File: src/rtl/alu_pkg.sv
// Shared ALU definitions: opcodes, stage states, word widths and the
// settle-counter width helper used by alu_z_stage.
package alu_pkg;

  localparam int WORD_W  = 32;
  localparam int DWORD_W = 64;
  localparam int OP_W    = 4;

  localparam logic [OP_W-1:0] OP_AND  = 4'b0000;
  localparam logic [OP_W-1:0] OP_OR   = 4'b0001;
  localparam logic [OP_W-1:0] OP_XOR  = 4'b0010;
  localparam logic [OP_W-1:0] OP_ADD  = 4'b0011;
  localparam logic [OP_W-1:0] OP_SUB  = 4'b0100;
  localparam logic [OP_W-1:0] OP_MUL  = 4'b0101;
  localparam logic [OP_W-1:0] OP_DIV  = 4'b0110;
  localparam logic [OP_W-1:0] OP_NOT  = 4'b0111;
  localparam logic [OP_W-1:0] OP_NEG  = 4'b1000;
  localparam logic [OP_W-1:0] OP_SHL  = 4'b1001;
  localparam logic [OP_W-1:0] OP_SHR  = 4'b1010;
  localparam logic [OP_W-1:0] OP_ROL  = 4'b1011;
  localparam logic [OP_W-1:0] OP_SHRA = 4'b1100;

  typedef enum logic [1:0] {IDLE, EXEC, DONE} state_e;

  // Counter must hold the largest wait; never narrower than one bit.
  function automatic int wait_cnt_w(int a, int b, int c);
    int m;
    m = a;
    if (b > m) m = b;
    if (c > m) m = c;
    return (m < 1) ? 1 : $clog2(m + 1);
  endfunction

endpackage

File: src/rtl/alu_z_stage_if.sv
// Request/result handshake bundle between the bus/control unit and alu_z_stage.
interface alu_z_stage_if;
  import alu_pkg::*;

  logic              in_valid;
  logic              in_ready;
  logic [WORD_W-1:0] y_in;
  logic [WORD_W-1:0] b_in;
  logic [OP_W-1:0]   op_in;
  logic              out_valid;
  logic              out_ready;
  logic [WORD_W-1:0] z_hi;
  logic [WORD_W-1:0] z_lo;
  logic              z_zero;
  logic [WORD_W-1:0] hi_out;
  logic [WORD_W-1:0] lo_out;

  modport master (
    output in_valid, y_in, b_in, op_in, out_ready,
    input  in_ready, out_valid, z_hi, z_lo, z_zero, hi_out, lo_out
  );

  modport slave (
    input  in_valid, y_in, b_in, op_in, out_ready,
    output in_ready, out_valid, z_hi, z_lo, z_zero, hi_out, lo_out
  );
endinterface

File: src/rtl/alu_wait_counter.sv
// Settle-time down-counter: load on accept, decrement while executing.
module alu_wait_counter #(
  parameter int W = 3
) (
  input  logic         clk,
  input  logic         rst_n,
  input  logic         load,
  input  logic [W-1:0] load_val,
  input  logic         dec,
  output logic         is_zero
);
  logic [W-1:0] cnt;

  always_ff @(posedge clk or negedge rst_n) begin
    if (!rst_n)                    cnt <= '0;
    else if (load)                 cnt <= load_val;
    else if (dec && cnt != '0)     cnt <= cnt - W'(1);
  end

  assign is_zero = (cnt == '0);
endmodule

File: src/rtl/alu_z_stage.sv
// ALU sequencing / Z-capture stage. Optional divide-by-zero trap and sticky
// div0 flag are enabled by defining ALU_Z_STAGE_DIV0_TRAP_EN.
module alu_z_stage
  import alu_pkg::*;
#(
  parameter int MUL_WAIT  = 2,
  parameter int DIV_WAIT  = 4,
  parameter int BASE_WAIT = 0
) (
  input  logic               clk,
  input  logic               rst_n,
  alu_z_stage_if.slave       bus,
  output logic [WORD_W-1:0]  alu_a,
  output logic [WORD_W-1:0]  alu_b,
  output logic [OP_W-1:0]    alu_op,
  input  logic [DWORD_W-1:0] alu_result,
  input  logic               alu_zero
`ifdef ALU_Z_STAGE_DIV0_TRAP_EN
  ,
  output logic               div0
`endif
);
  localparam int CW = wait_cnt_w(MUL_WAIT, DIV_WAIT, BASE_WAIT);

  state_e             state;
  logic [DWORD_W-1:0] z_q;
  logic               z_zero_q;
  logic [WORD_W-1:0]  hi_q;
  logic [WORD_W-1:0]  lo_q;
  logic               out_valid_q;
  logic               in_ready;
  logic               accept;
  logic               div0_req;
  logic               trap_q;
  logic               cnt_zero;
  logic               cnt_dec;
  logic [CW-1:0]      load_val;

  assign in_ready = (state == IDLE) || (state == DONE && bus.out_ready);
  assign accept   = bus.in_valid && in_ready;
  assign cnt_dec  = (state == EXEC) && !cnt_zero;

`ifdef ALU_Z_STAGE_DIV0_TRAP_EN
  assign div0_req = (bus.op_in == OP_DIV) && (bus.b_in == '0);
`else
  assign div0_req = 1'b0;
`endif

  // A trapped divide skips the settle wait entirely.
  always_comb begin
    load_val = CW'(BASE_WAIT);
    if (bus.op_in == OP_MUL)      load_val = CW'(MUL_WAIT);
    else if (bus.op_in == OP_DIV) load_val = CW'(DIV_WAIT);
    if (div0_req)                 load_val = '0;
  end

  alu_wait_counter #(.W(CW)) u_wait (
    .clk      (clk),
    .rst_n    (rst_n),
    .load     (accept),
    .load_val (load_val),
    .dec      (cnt_dec),
    .is_zero  (cnt_zero)
  );

  always_ff @(posedge clk or negedge rst_n) begin
    if (!rst_n) begin
      state       <= IDLE;
      alu_a       <= '0;
      alu_b       <= '0;
      alu_op      <= '0;
      trap_q      <= 1'b0;
      z_q         <= '0;
      z_zero_q    <= 1'b0;
      hi_q        <= '0;
      lo_q        <= '0;
      out_valid_q <= 1'b0;
`ifdef ALU_Z_STAGE_DIV0_TRAP_EN
      div0        <= 1'b0;
`endif
    end else begin
      if (accept) begin
        alu_a  <= bus.y_in;
        alu_b  <= bus.b_in;
        alu_op <= bus.op_in;
        trap_q <= div0_req;
      end
      case (state)
        IDLE: if (accept) state <= EXEC;
        EXEC: begin
          if (cnt_zero) begin
            state       <= DONE;
            out_valid_q <= 1'b1;
            if (trap_q) begin
              z_q      <= '0;
              z_zero_q <= 1'b1;
`ifdef ALU_Z_STAGE_DIV0_TRAP_EN
              div0     <= 1'b1;
`endif
            end else begin
              z_q      <= alu_result;
              z_zero_q <= alu_zero;
              // HI = upper half (MUL high word / DIV remainder), LO = lower half.
              if (alu_op == OP_MUL || alu_op == OP_DIV) begin
                hi_q <= alu_result[DWORD_W-1:WORD_W];
                lo_q <= alu_result[WORD_W-1:0];
              end
            end
          end
        end
        DONE: begin
          if (bus.out_ready) begin
            out_valid_q <= 1'b0;
            state       <= accept ? EXEC : IDLE;
          end
        end
        default: state <= IDLE;
      endcase
    end
  end

  assign bus.in_ready  = in_ready;
  assign bus.out_valid = out_valid_q;
  assign bus.z_hi      = z_q[DWORD_W-1:WORD_W];
  assign bus.z_lo      = z_q[WORD_W-1:0];
  assign bus.z_zero    = z_zero_q;
  assign bus.hi_out    = hi_q;
  assign bus.lo_out    = lo_q;
endmodule
File: src/flat_wrapper.sv
// flat-port wrapper written by rule: the top's interface ports become plain ports
module alu_z_stage_flat import alu_pkg::*;
#(
  parameter int MUL_WAIT  = 2,
  parameter int DIV_WAIT  = 4,
  parameter int BASE_WAIT = 0
)
  (clk, rst_n, alu_a, alu_b, alu_op, alu_result, alu_zero, bus_in_valid, bus_y_in, bus_b_in, bus_op_in, bus_out_ready, bus_in_ready, bus_out_valid, bus_z_hi, bus_z_lo, bus_z_zero, bus_hi_out, bus_lo_out);
  alu_z_stage_if bus_i ();
  input  logic clk;
  input  logic rst_n;
  output logic [WORD_W-1:0] alu_a;
  output logic [WORD_W-1:0] alu_b;
  output logic [OP_W-1:0] alu_op;
  input  logic [DWORD_W-1:0] alu_result;
  input  logic alu_zero;
  input wire logic [$bits(bus_i.in_valid)-1:0] bus_in_valid;
  input wire logic [$bits(bus_i.y_in)-1:0] bus_y_in;
  input wire logic [$bits(bus_i.b_in)-1:0] bus_b_in;
  input wire logic [$bits(bus_i.op_in)-1:0] bus_op_in;
  input wire logic [$bits(bus_i.out_ready)-1:0] bus_out_ready;
  output wire logic [$bits(bus_i.in_ready)-1:0] bus_in_ready;
  output wire logic [$bits(bus_i.out_valid)-1:0] bus_out_valid;
  output wire logic [$bits(bus_i.z_hi)-1:0] bus_z_hi;
  output wire logic [$bits(bus_i.z_lo)-1:0] bus_z_lo;
  output wire logic [$bits(bus_i.z_zero)-1:0] bus_z_zero;
  output wire logic [$bits(bus_i.hi_out)-1:0] bus_hi_out;
  output wire logic [$bits(bus_i.lo_out)-1:0] bus_lo_out;
  assign bus_i.in_valid = bus_in_valid;
  assign bus_i.y_in = bus_y_in;
  assign bus_i.b_in = bus_b_in;
  assign bus_i.op_in = bus_op_in;
  assign bus_i.out_ready = bus_out_ready;
  assign bus_in_ready = bus_i.in_ready;
  assign bus_out_valid = bus_i.out_valid;
  assign bus_z_hi = bus_i.z_hi;
  assign bus_z_lo = bus_i.z_lo;
  assign bus_z_zero = bus_i.z_zero;
  assign bus_hi_out = bus_i.hi_out;
  assign bus_lo_out = bus_i.lo_out;
  alu_z_stage #(.MUL_WAIT(MUL_WAIT), .DIV_WAIT(DIV_WAIT), .BASE_WAIT(BASE_WAIT)) u_core (.clk(clk), .rst_n(rst_n), .bus(bus_i), .alu_a(alu_a), .alu_b(alu_b), .alu_op(alu_op), .alu_result(alu_result), .alu_zero(alu_zero));
endmodule
File: config.mk
export PLATFORM = asap7
export DESIGN_NAME = alu_z_stage_flat
export DESIGN_NICKNAME = d
export VERILOG_FILES = /design/src/rtl/alu_pkg.sv /design/src/rtl/alu_z_stage_if.sv /design/src/rtl/alu_wait_counter.sv /design/src/rtl/alu_z_stage.sv /design/src/flat_wrapper.sv
export SDC_FILE = /design/constraint.sdc
export NUM_CORES = 1
export LEC_CHECK = 0
export ABC_AREA = 1
export BUFFER_PORTS_ARGS = -buffer_cell BUFx2_ASAP7_75t_R
export CAP_MARGIN = 0
export CORE_AREA = 1.5 1.5 20.1 20.3
export CORNER = BC
export DETAILED_ROUTE_END_ITERATION = 10
export DIE_AREA = 0 0 21.6 21.8
export PLACE_DENSITY_LB_ADDON = 0.05
export RECOVER_POWER = 25
export SLEW_MARGIN = 15
export SYNTH_ARGS = -nofsm -noshare
export SYNTH_HDL_FRONTEND = slang
export SYNTH_HIERARCHICAL = 1
export SYNTH_MINIMUM_KEEP_SIZE = 0
export SYNTH_SLANG_ARGS = --single-unit
File: constraint.sdc
# times in ps, capacitances in fF
create_clock -name clk -period 280 [get_ports clk]
set_input_delay 28 -clock clk [delete_from_list [all_inputs] [get_ports clk]]
set_output_delay 28 -clock clk [all_outputs]
set_load 1 [all_outputs]
; Yosys cells after proc, flatten, opt, wreduce, memory -nomap -nowiden
; Index checks and enable logic that the tools add are counted.
[totals]
regBits = 203
inputBits = 137
output_inout_bits = 199
elab_cells = 48
[classes]
addsub = 1
eq_ne = 9
n_mux = 12
reduce_logical = 16
[ops]
columns = op, count
row1 = equality test 4 x 3 -> 1 bit (second input constant), 4
row2 = 2-to-1 mux 3 bit, 4
row3 = AND reduction 3 bit, 3
row4 = 2-to-1 mux 2 bit, 3
row5 = case mux 2 bit (3 select lines), 1
row6 = logical AND 1 bit, 4
row7 = inequality test 2 x 1 -> 1 bit (second input constant), 2
row8 = nonzero test 2 bit, 2
row9 = logical NOT 3 bit, 1
row10 = 2-to-1 mux 1 bit, 3
row11 = nonzero test 3 bit, 1
row12 = subtractor 3 x 1 -> 3 bit (second input constant), 1
row13 = equality test 2 x 1 -> 1 bit (second input constant), 1
row14 = equality test 2 bit (second input constant), 1
row15 = logical NOT 2 bit, 1
row16 = logical OR 1 bit, 2
row17 = inequality test 2 bit (second input constant), 1
row18 = case mux 1 bit (2 select lines), 1
row19 = AND reduction 2 bit, 1
row20 = logical NOT 1 bit, 1

; Longest topological paths before layout
; Gate-level depths: netlist of run 1.
[logic_depth]
ltp_word = 7
ltp_mapped = 8
depth_no_buf = 7

; Cells and area by module
; Netlist of run 1, hierarchy kept.
[by_module_without_submodules]
columns = module, n_inst, cells_each, area_per_inst_um2, seq_area_each_um2
row1 = alu_z_stage, 1, 1015, 146.077, 75.816
row2 = alu_wait_counter, 1, 25, 3.164, 1.137

; Least setup slack after synthesis of run 1
; No wires, ideal clock.
[synth_path]
path_type = register -> register
startpoint = register u_core.u_wait.cnt[1]
endpoint = register u_core.z_q[35]
setup_time_ps = 14.8
arrival_time_ps = 194.3
slack_ps = 71.0
stages_incl_launch_ff = 8
path_buffers = 2
path_cell_list = DFFASRHQNx1 > NAND3x1 > INVx1 > NAND3x1 > BUFx2 > BUFx2 > AND2x2 > AO21x1
[synth_via]
elab_chain_len = 2
[synth_lines]
columns = item, line_no
row1 = start: declaration, alu_wait_counter.sv:12  ; logic [W-1:0] cnt;
row2 = start signal: assignment, alu_wait_counter.sv:16  ; else if (load) cnt <= load_val;
row3 = start signal: assignment, alu_wait_counter.sv:17  ; else if (dec && cnt != '0) cnt <= cnt - W'(1);
row4 = logical NOT 3 bit, alu_wait_counter.sv:20  ; assign is_zero = (cnt == '0);
row5 = net u_core.cnt_zero, alu_z_stage.sv:35  ; logic cnt_zero;
row6 = AND reduction 2 bit (no source line), n/a
row7 = end signal: assignment, alu_z_stage.sv:101  ; z_q <= alu_result;
row8 = end: declaration, alu_z_stage.sv:26  ; logic [DWORD_W-1:0] z_q;
; The timed path passes the listed nets, and every way through them passes these cells.
; A chain may end at the register's enable or synchronous reset.

; Final worst setup path of run 1
[layout_path]
startpoint = register u_core.state[0]
endpoint = output port bus_in_ready
[layout_via]
elab_chain_len = 3
[layout_lines]
columns = item, line_no
row1 = start: declaration, alu_z_stage.sv:25  ; state_e state;
row2 = start signal: assignment, alu_z_stage.sv:114  ; state <= accept ? EXEC : IDLE;
row3 = equality test 2 bit, alu_z_stage.sv:39  ; assign in_ready = (state == IDLE) || (state == DONE && bus.out_ready);
row4 = logical AND 1 bit, alu_z_stage.sv:39
row5 = logical OR 1 bit *, alu_z_stage.sv:39
row6 = end: declaration, flat_wrapper.sv:22  ; output wire logic [$bits(bus_i.in_ready)-1:0] bus_in_ready;
; Mark *: on every way between the ends. The rest lies on a longest branch, timed or not.

==> results of run 1 <==
[where the power goes]
part	leakage (nW)	internal, mW	switching (mW)
Clock	6.03	0.632	0.408
Sequential	23.6	1.88	0.176
Combinational	78.5	1.78	2.13
Total	108	4.29	2.71
[cells in the mapped netlist (2+ instances only)]
master	instances	area (sq um)
NAND2x1	69	6.04
AO21x1	70	6.12
INVx1	274	12.0
BUFx2	44	3.21
INVx2	3	0.175
BUFx3	14	1.22
NOR2x1	7	0.612
NAND3x1	66	10.6
BUFx4f	2	0.233
AND4x1	2	0.204
OAI21x1	203	23.7
DFFASRHQNx1	203	77.0
AND2x2	67	5.86
TIEHIx1	2	0.0875
BUFx12f	3	0.787
[per-stage QoR]
stage                     cell area, sq um  total power [mW]  cells
after floorplan                        158              4.48   1241
after global placement                 184              5.39   1674
after detailed placement               184              5.41   1674
after CTS                              216              6.80   2065
after global routing                   230              7.28   2259
final                                  230              7.01   2259
[what timing repair did]
item                                    CTS  global route
gates resized for setup                   2             0
pin swaps                                 0             0
endpoints found under the setup margin    1             1
setup buffers                             0             1
cloned                                    0             0
hold buffers                            346           193
endpoints found under the hold margin   251           152
[cells by family after synthesis]
family                    after synthesis
AOI/OAI and AO/OA                     277
xor gates and xnor gates                1
buffers and inverters                 342
DFF                                   203
other                                   3
and+or+nand+nor                       214
[final cells by class]
type,instances,area share (%)
clock buffer,44,3.02
tap,138,1.75
clock inverter,1,0.0317
sequential,203,33.4
inverter,278,5.32
timing repair buffer,899,28.9
tie,204,3.87
multi-input combinational,492,23.7
[per-layer routing]
metal / up-vias / wire (um)
M5: 0 / 206
M6: 0 / 0
M2: 7193 / 1550
M4: 228 / 519
M3: 836 / 2100
M1: 5062 / -
M7: - / 0
[worst max path at each step]
| stage | startpoint | endpoint | slack, ps | depth (start not counted) |
|---|---|---|---|---|
| after detailed placement | u_core/u_wait/cnt[1] | u_core/z_q[25] | 51 | 6 |
| final | u_core/state[0] | bus_in_ready | 18 | 5 |
| after floorplan | u_core/u_wait/cnt[1] | u_core/z_q[35] | 71 | 7 |
| after CTS | u_core/state[1] | bus_in_ready | 5 | 5 |
| after global placement | u_core/u_wait/cnt[1] | u_core/z_q[26] | 54 | 6 |
| after global routing | u_core/state[0] | bus_in_ready | 4 | 5 |
[state kept, by name (all words and copies together) (netlist names)]
name	cells
u_core/alu_b	32
u_core/bus.lo_out	32
u_core/bus.hi_out	32
u_core/bus.z_zero	1
u_core/state	2
u_core/u_wait/cnt	3
u_core/bus.out_valid	1
u_core/z_q	64
u_core/alu_op	4
u_core/alu_a	32
[worst reg2reg max path: stages, from the launching register on]
cell and delay (ps):
DFFASRHQNx1 54, NAND3x1 27, INVx1 26, NAND3x2 27, BUFx3 40, AND2x2 35
AO21x1 13, BUFx2 14
==> results.sh, run 1 <==
export IMPL_critPathMaxFanout=69
export IMPL_r2r_cells=7
export IMPL_cts_htree_levels=1
export IMPL_chipWidth_um=21.6
export IMPL_grt_pass1_wl_um=6390
export IMPL_rr_endpoint="u_core/z_q[18]"
export IMPL_dieArea_sq_um=471
export IMPL_critical_path_max_stage_delay_ps=47
export IMPL_drc=0
export IMPL_relSlewSlack_pct=43.5
export IMPL_hold_viol=0
export IMPL_hold_depth=6
export IMPL_crit_path_end_kind="primary output"
export IMPL_synth_yosys_seq_area_share_pct=51.6
export IMPL_wire_per_inst_um=1.94
export IMPL_grt_usage_pct=10.4
export IMPL_slowest_stage="DFFASRHQNx1"
export IMPL_use_m2_pct=22.5
export IMPL_grt_use_m3_pct=20.4
export IMPL_rsz0062_at_grt="no"
export IMPL_ys_seq_elements=203
export IMPL_avgSynthCellArea_sq_um=0.144
export IMPL_required_ps=252
export IMPL_nFillCells=1867
export IMPL_rows=69
export IMPL_initial_core_util_pct=43.1
export IMPL_maxCapViolations=0
export IMPL_synthAdderAreaFrac_pct=0
export IMPL_arrival_ps=234
export IMPL_clock_latency_ps=72
export IMPL_synth_cell_type_count=26
export IMPL_avgViaCountPerCell=5.90
export IMPL_post_route_period_util_pct=93.4
export IMPL_place_ws_ps=50.9
export IMPL_drtPass1Iterations=5
export IMPL_setup_viol=0
export IMPL_postRouteAntennaNets=0
export IMPL_regArea_sq_um=77.0
export IMPL_synth_simple_gate_area_share_pct=16.0
export IMPL_layout_setup_ws_ps=18.5
export IMPL_async_flop_share_pct=100
export IMPL_grt_pass1_vias=12100
export IMPL_worst_clock_skew_ps=4.86
export IMPL_antennaDiodeCount=0
export IMPL_synth_compound_area_share_pct=20.3
export IMPL_die_height_um=21.8
export IMPL_grt_use_m4_pct=4.98
export IMPL_grt_max_degree=70
export IMPL_finalMaxSlewViolations=0
export IMPL_worstSetupPathType="register to primary output"
export IMPL_reg2reg_slack_ps=31
export IMPL_hold_slack_ps=5.14
export IMPL_cts_sinks=203
export IMPL_drt_iter0_markers=270
export IMPL_p_per_area_nw_per_um2=30400
export IMPL_synthCells=1040
export IMPL_final_cell_mix="887 x BUFx2, 272 x INVx1, 203 x OAI21x1, 203 x DFFASRHQNx1, 203 x TIEHIx1"
export IMPL_ir_drop_mv=9.76
export IMPL_worstReg2RegStart="u_core/u_wait/cnt[1]"
export IMPL_gr_total_overflow=0
export IMPL_pin_count=336
export IMPL_busiest_layer="M2"
export IMPL_io_buffers=335
export IMPL_ys_flop_type="DFFASRHQNx1"
export IMPL_layout_drive_gt1_share_pct=48.3
export IMPL_setup_tns_final_ps=0
export IMPL_hold_end="u_core/alu_op[1]"
export IMPL_path_cells="INVx2, AO21x2, BUFx10, INVx1, BUFx2"
export IMPL_startpoint_type="register"
export IMPL_outcome="complete, no violations"
export IMPL_globalplace_congestion=0.561
export IMPL_multi_input_area_sq_um=54.6
export IMPL_mostFrequentLayoutCell="BUFx2"
export IMPL_num_vias=13300
export IMPL_numCtsBuffers=25
export IMPL_path_clk_slew_ps=13
export IMPL_final_util_pct=66.5
export IMPL_fmax_ghz=3.82
export IMPL_coreArea_sq_um=346
export IMPL_nets=2240
export IMPL_dp_hpwl_um=2770
export IMPL_cts_tree="done"
export IMPL_yosys_warnings=34
export IMPL_worst_slew_pin_slew_ps=181
export IMPL_synthXorXnorAreaFrac_pct=0.107
export IMPL_max_clock_path_buffers=3
export IMPL_critPathTopFamily="buffers and inverters"
export IMPL_wl_um=4380
export IMPL_min_delay_start="bus_op_in[1]"
export IMPL_hp_class="primary input to register"
export IMPL_syn_cell_area_sq_um=149
export IMPL_cts_root_buf="BUFx4"
export IMPL_power_leakage_nw=108
export IMPL_crit_buf_inv=4
export IMPL_syn_to_final_growth_pct=54.3
export IMPL_synth_comb_area_leader="compound AO/OA/AOI/OAI gates"
export IMPL_period_needed_ps=262
(Power assumes the default switching activity.)
==> run 2: changes to the inputs <==
- BUFFER_PORTS_ARGS: -buffer_cell BUFx2_ASAP7_75t_R -> -buffer_cell BUFx4_ASAP7_75t_R
- CTS_CLUSTER_SIZE: not set -> 10
- PLACE_DENSITY: not set -> 0.75
- PLACE_DENSITY_LB_ADDON: 0.05 -> not set
==> results.sh, run 2 (same netlist as run 1, synthesis figures left out) <==
export IMPL_io_buffers=335
export IMPL_arrival_ps=323
export IMPL_ir_drop_mv=11.6
export IMPL_cts_htree_levels=1
export IMPL_postLayoutCellArea_sq_um=232
export IMPL_dieArea_sq_um=471
export IMPL_crit_buf_inv=3
export IMPL_final_cell_mix="449 x BUFx2, 337 x BUFx4, 271 x INVx1"
export IMPL_drt_iter0_markers=202
export IMPL_num_vias=13200
export IMPL_pwr_share_clk_pct=11.5
export IMPL_grt_max_degree=70
export IMPL_setup_viol=0
export IMPL_path_cells="NAND3x1, INVx1, NAND3x2, BUFx6f, AND2x2, AO21x1, BUFx2"
export IMPL_grt_usage_pct=11.0
export IMPL_layout_drive_gt1_share_pct=45.7
export IMPL_relSlewSlack_pct=36.2
export IMPL_rows=69
export IMPL_wire_per_inst_um=2.13
export IMPL_p_per_area_nw_per_um2=30200
export IMPL_gr_total_overflow=0
export IMPL_fmax_ghz=3.74
export IMPL_mostFrequentLayoutCell="BUFx2"
export IMPL_cts_tree="done"
export IMPL_post_route_period_util_pct=95.4
export IMPL_power_leakage_nw=114
export IMPL_cts_sinks=203
export IMPL_max_clock_path_buffers=3
export IMPL_worst_slew_pin_slew_ps=204
export IMPL_syn_to_final_growth_pct=55.3
export IMPL_slowest_stage="DFFASRHQNx1"
export IMPL_grt_pass1_vias=12200
export IMPL_required_ps=336
export IMPL_maxCapViolations=0
export IMPL_switching_share_pct=38.2
export IMPL_avgViaCountPerCell=6.14
export IMPL_worstSetupPathType="register to register"
export IMPL_intPower_mw=4.32
export IMPL_finalMaxSlewViolations=0
export IMPL_drc=0
export IMPL_drtPass1Iterations=6
export IMPL_pin_count=336
export IMPL_clock_latency_ps=71
export IMPL_crit_path_end_kind="register"
export IMPL_wl_um=4580
export IMPL_chipWidth_um=21.6
export IMPL_p_seq_share_pct=29.6
export IMPL_path_clk_slew_ps=12
export IMPL_die_height_um=21.8
export IMPL_coreArea_sq_um=346
export IMPL_initial_core_util_pct=43.1
export IMPL_hold_viol=0
export IMPL_place_area_sq_um=195
export IMPL_hp_class="primary input to register"
export IMPL_comb_power_share_pct=59.0
export IMPL_worst_clock_skew_ps=5.01
export IMPL_nets=2150
export IMPL_critPathTopFamily="simple AND/OR/NAND/NOR gates"
export IMPL_regMostFlops="u_core/z_q"
export IMPL_globalplace_congestion=0.591
export IMPL_r2r_cells=7
export IMPL_numCtsBuffers=24
export IMPL_postRouteAntennaNets=0
export IMPL_startpoint_type="register"
export IMPL_critPathMaxFanout=65
export IMPL_switchingPower_mw=2.67
export IMPL_period_needed_ps=267
export IMPL_antennaDiodeCount=0
export IMPL_grt_pass1_wl_um=6730
export IMPL_rsz0062_at_grt="no"
export IMPL_crit_cells=7
export IMPL_critical_path_max_stage_delay_ps=52
export IMPL_largest_register_ffs=64
export IMPL_outcome="complete, no violations"
export IMPL_setup_tns_final_ps=0
export IMPL_hold_depth=5
export IMPL_dp_hpwl_um=2890
export IMPL_cts_root_buf="BUFx4"
-- run 2: cell count changes in the layout (fill, tap and decap cells not counted), sizes merged --
cell / delta
BUF: -104
INV: -1
-- run 2: worst reg2reg max path, delay by kind of cell, from the launching register on --
kind            cells  stage delay, ps
compound gates      1              13
flops               1              52
simple gates        3             124
buf+inv             3              64
-- run 2: routing by layer --
layer | up-vias | GRT usage, % | wire, um
M2 | 7085 | 23.9 | 1470
M1 | 4868 | - | -
M7 | - | 0 | 0
M5 | 0 | 2.73 | 179
M6 | 0 | 0 | 0
M4 | 194 | 5.49 | 669
M3 | 1088 | 22.2 | 2270
-- run 2: what timing repair did --
| action | CTS | global route |
|---|---|---|
| endpoints found under the setup margin | 1 | 1 |
| gates resized for setup | 1 | 1 |
| hold buffers | 346 | 92 |
| setup buffers | 1 | 0 |
| endpoints found under the hold margin | 253 | 70 |
-- run 2: worst paths after layout --
check | startpoint | to | slack, ps
max | u_core/u_wait/cnt[0] | u_core/z_q[16] | 13
min | alu_result[26] | u_core/bus.lo_out[26] | 3
max reg2reg | u_core/u_wait/cnt[0] | u_core/z_q[16] | 13
min reg2reg | u_core/alu_a[26] | u_core/alu_a[26] | 45
max in group asynchronous | rst_n | u_core/alu_a[22] | 177
min in group asynchronous | rst_n | u_core/u_wait/cnt[2] | 8
-- run 2: final cells by class --
| class | instances | area (sq um) |
|---|---|---|
| Inverter | 278 | 12.3 |
| Timing Repair Buffer | 810 | 70.2 |
| Tap cell | 138 | 4.02 |
| Multi-Input combinational cell | 492 | 54.6 |
| Clock buffer | 29 | 4.71 |
| Sequential cell | 203 | 77.0 |
| Tie cell | 204 | 8.92 |
| Fill cell | 1467 | 114 |
-- run 2: power by group through the flow --
stage	logic (mW)	registers [mW]	clock network (mW)
4_1_cts	4.01	2.06	0.805
3_5_place_dp	3.75	2.09	0
2_1_floorplan	2.41	2.07	0
5_1_grt	4.30	2.09	0.840
6_report	4.13	2.07	0.802
3_3_place_gp	3.72	2.08	0
-- run 2: through the flow --
stage          util [%]  setup slack [ps]  hold WS, ps  total power [mW]  std cells
2_1_floorplan         -              71.0         11.1              4.48       1241
3_3_place_gp       56.4              44.2         44.3              5.80       1686
3_5_place_dp       56.4              40.0         44.5              5.84       1686
4_1_cts            65.1             0.512        -25.5              6.87       2062
5_1_grt            67.0              6.12       -0.223              7.23       2154
6_report           67.0              12.9         3.09              7.00       2154
==> run 3: changes to the inputs <==
- BUFFER_PORTS_ARGS: -buffer_cell BUFx4_ASAP7_75t_R -> not set
- DONT_BUFFER_PORTS: not set -> 1
- PLACE_DENSITY: 0.75 -> 0.66
==> results.sh, run 3 (same netlist as run 1, synthesis figures left out) <==
export IMPL_outcome="finished, violations left"
export IMPL_violations="negative hold slack, max-slew violations"
export IMPL_startpoint_type="register"
export IMPL_critPathMaxFanout=69
export IMPL_wl_m4_um=674
export IMPL_num_vias=12400
export IMPL_coreArea_sq_um=346
export IMPL_io_buffers=0
export IMPL_fmax_ghz=3.84
export IMPL_arrival_ps=232
export IMPL_gr_total_overflow=0
export IMPL_layout_drive_gt1_share_pct=41.0
export IMPL_cts_tree="done"
export IMPL_hold_slack_ps=-16.0
export IMPL_mostFrequentLayoutCell="BUFx2"
export IMPL_path_cells="INVx2, AO21x2, BUFx6f, INVx2"
export IMPL_nets=1984
export IMPL_cts_root_buf="BUFx4"
export IMPL_path_clk_slew_ps=12
export IMPL_crit_path_end_kind="primary output"
export IMPL_post_route_period_util_pct=93.0
export IMPL_setup_tns_final_ps=0
export IMPL_final_cell_mix="621 x BUFx2, 271 x INVx1, 203 x OAI21x1, 203 x DFFASRHQNx1, 203 x TIEHIx1"
export IMPL_drt_iter0_markers=158
export IMPL_initial_core_util_pct=43.1
export IMPL_required_ps=252
export IMPL_die_height_um=21.8
export IMPL_hold_viol=37
export IMPL_maxCapViolations=0
export IMPL_rows=69
export IMPL_max_clock_path_buffers=3
export IMPL_avgViaCountPerCell=6.22
export IMPL_regMostFlops="u_core/z_q"
export IMPL_grt_pass1_vias=10100
export IMPL_rsz0062_at_grt="no"
export IMPL_cts_htree_levels=1
export IMPL_worst_slew_pin_slew_ps=320
export IMPL_relSlewSlack_pct=-0.124
export IMPL_m3_length_um=2000
export IMPL_syn_to_final_growth_pct=40.9
export IMPL_dieArea_sq_um=471
export IMPL_critical_path_max_stage_delay_ps=60
export IMPL_worst_clock_skew_ps=7.44
export IMPL_pin_count=336
export IMPL_antennaDiodeCount=0
export IMPL_grt_pass1_wl_um=5610
export IMPL_period_needed_ps=260
export IMPL_hp_class="primary input to register"
export IMPL_finalMaxSlewViolations=7
export IMPL_cp_common_cell="INVx2"
export IMPL_grt_usage_pct=9.25
export IMPL_critPathTopFamily="flip-flops"
export IMPL_grt_max_degree=197
export IMPL_power_leakage_nw=100
export IMPL_worstSetupPathType="register to primary output"
export IMPL_wire_per_inst_um=2.11
export IMPL_dp_hpwl_um=2550
export IMPL_largest_register_ffs=64
export IMPL_setup_viol=0
export IMPL_clock_latency_ps=72
export IMPL_slowest_stage="DFFASRHQNx1"
export IMPL_wl_um=4200
export IMPL_globalplace_congestion=0.566
export IMPL_nFillCells=1455
export IMPL_drtPass1Iterations=4
export IMPL_cts_sinks=203
export IMPL_drc=0
export IMPL_ir_drop_mv=7.82
export IMPL_chipWidth_um=21.6
export IMPL_crit_buf_inv=3
export IMPL_postRouteAntennaNets=0
export IMPL_wl_m2_um=1330
export IMPL_p_per_area_nw_per_um2=30200
export IMPL_numCtsBuffers=25
## run 3: cell count changes in the layout (fill, tap and decap cells not counted), sizes merged
cell,change
BUF,-159
## run 3: final timing paths
kind                            slack [ps]                     to                   from  depth (start not counted)
worst max-delay path                    20           bus_in_ready        u_core/state[1]                          4
worst min-delay path                   -16      u_core/bus.z_zero               alu_zero                          3
worst max register to register          23         u_core/z_q[19]   u_core/u_wait/cnt[1]                          7
worst min register to register          49  u_core/bus.hi_out[13]  u_core/bus.hi_out[13]                          3
max in group asynchronous               66  u_core/bus.hi_out[26]                  rst_n                          6
min in group asynchronous               32  u_core/bus.hi_out[15]                  rst_n                          5
## run 3: timing repair
item,CTS,global route
setup buffers,0,0
setup endpoints to repair,0,1
hold buffers,278,333
endpoints found under the hold margin,406,233
## run 3: worst min-delay path: stages
cell	delay [ps]
BUFx2	11
AO21x1	15
BUFx2	13
## run 3: metal layers
| metal | vias to the layer above | global-route usage (%) |
|---|---|---|
| M7 | - | 0 |
| M3 | 1020 | 17.4 |
| M2 | 6639 | 19.3 |
| M5 | 4 | 2.77 |
| M1 | 4542 | - |
| M6 | 2 | 0 |
| M4 | 199 | 6.41 |
## run 3: stage by stage
stage	utilization (%)	setup slack, ps	instances	power (mW)	area [sq um]
floorplan	-	71.0	1241	4.48	158
global placement	46.3	50.9	1345	4.78	160
detailed placement	46.3	45.4	1345	4.81	160
CTS	53.7	3.61	1660	6.05	186
global route	60.8	13.4	1995	6.59	210
finish	60.8	19.7	1995	6.36	210
## run 3: area by class of cell
| type | instances | area [sq um] | area share (%) |
|---|---|---|---|
| Sequential cell | 203 | 77.0 | 36.6 |
| Multi-Input combinational cell | 492 | 54.6 | 26.0 |
| Timing Repair Buffer | 643 | 48.1 | 22.9 |
| Inverter | 278 | 12.3 | 5.84 |
| Tie cell | 204 | 8.92 | 4.24 |
| Clock buffer | 37 | 5.50 | 2.61 |
| Tap cell | 138 | 4.02 | 1.91 |
## run 3: power breakdown
| group | internal, mW | leakage (nW) | switching, mW |
|---|---|---|---|
| combinational | 1.40 | 72.1 | 2.02 |
| sequential | 1.89 | 23.6 | 0.186 |
| clock | 0.488 | 4.61 | 0.378 |
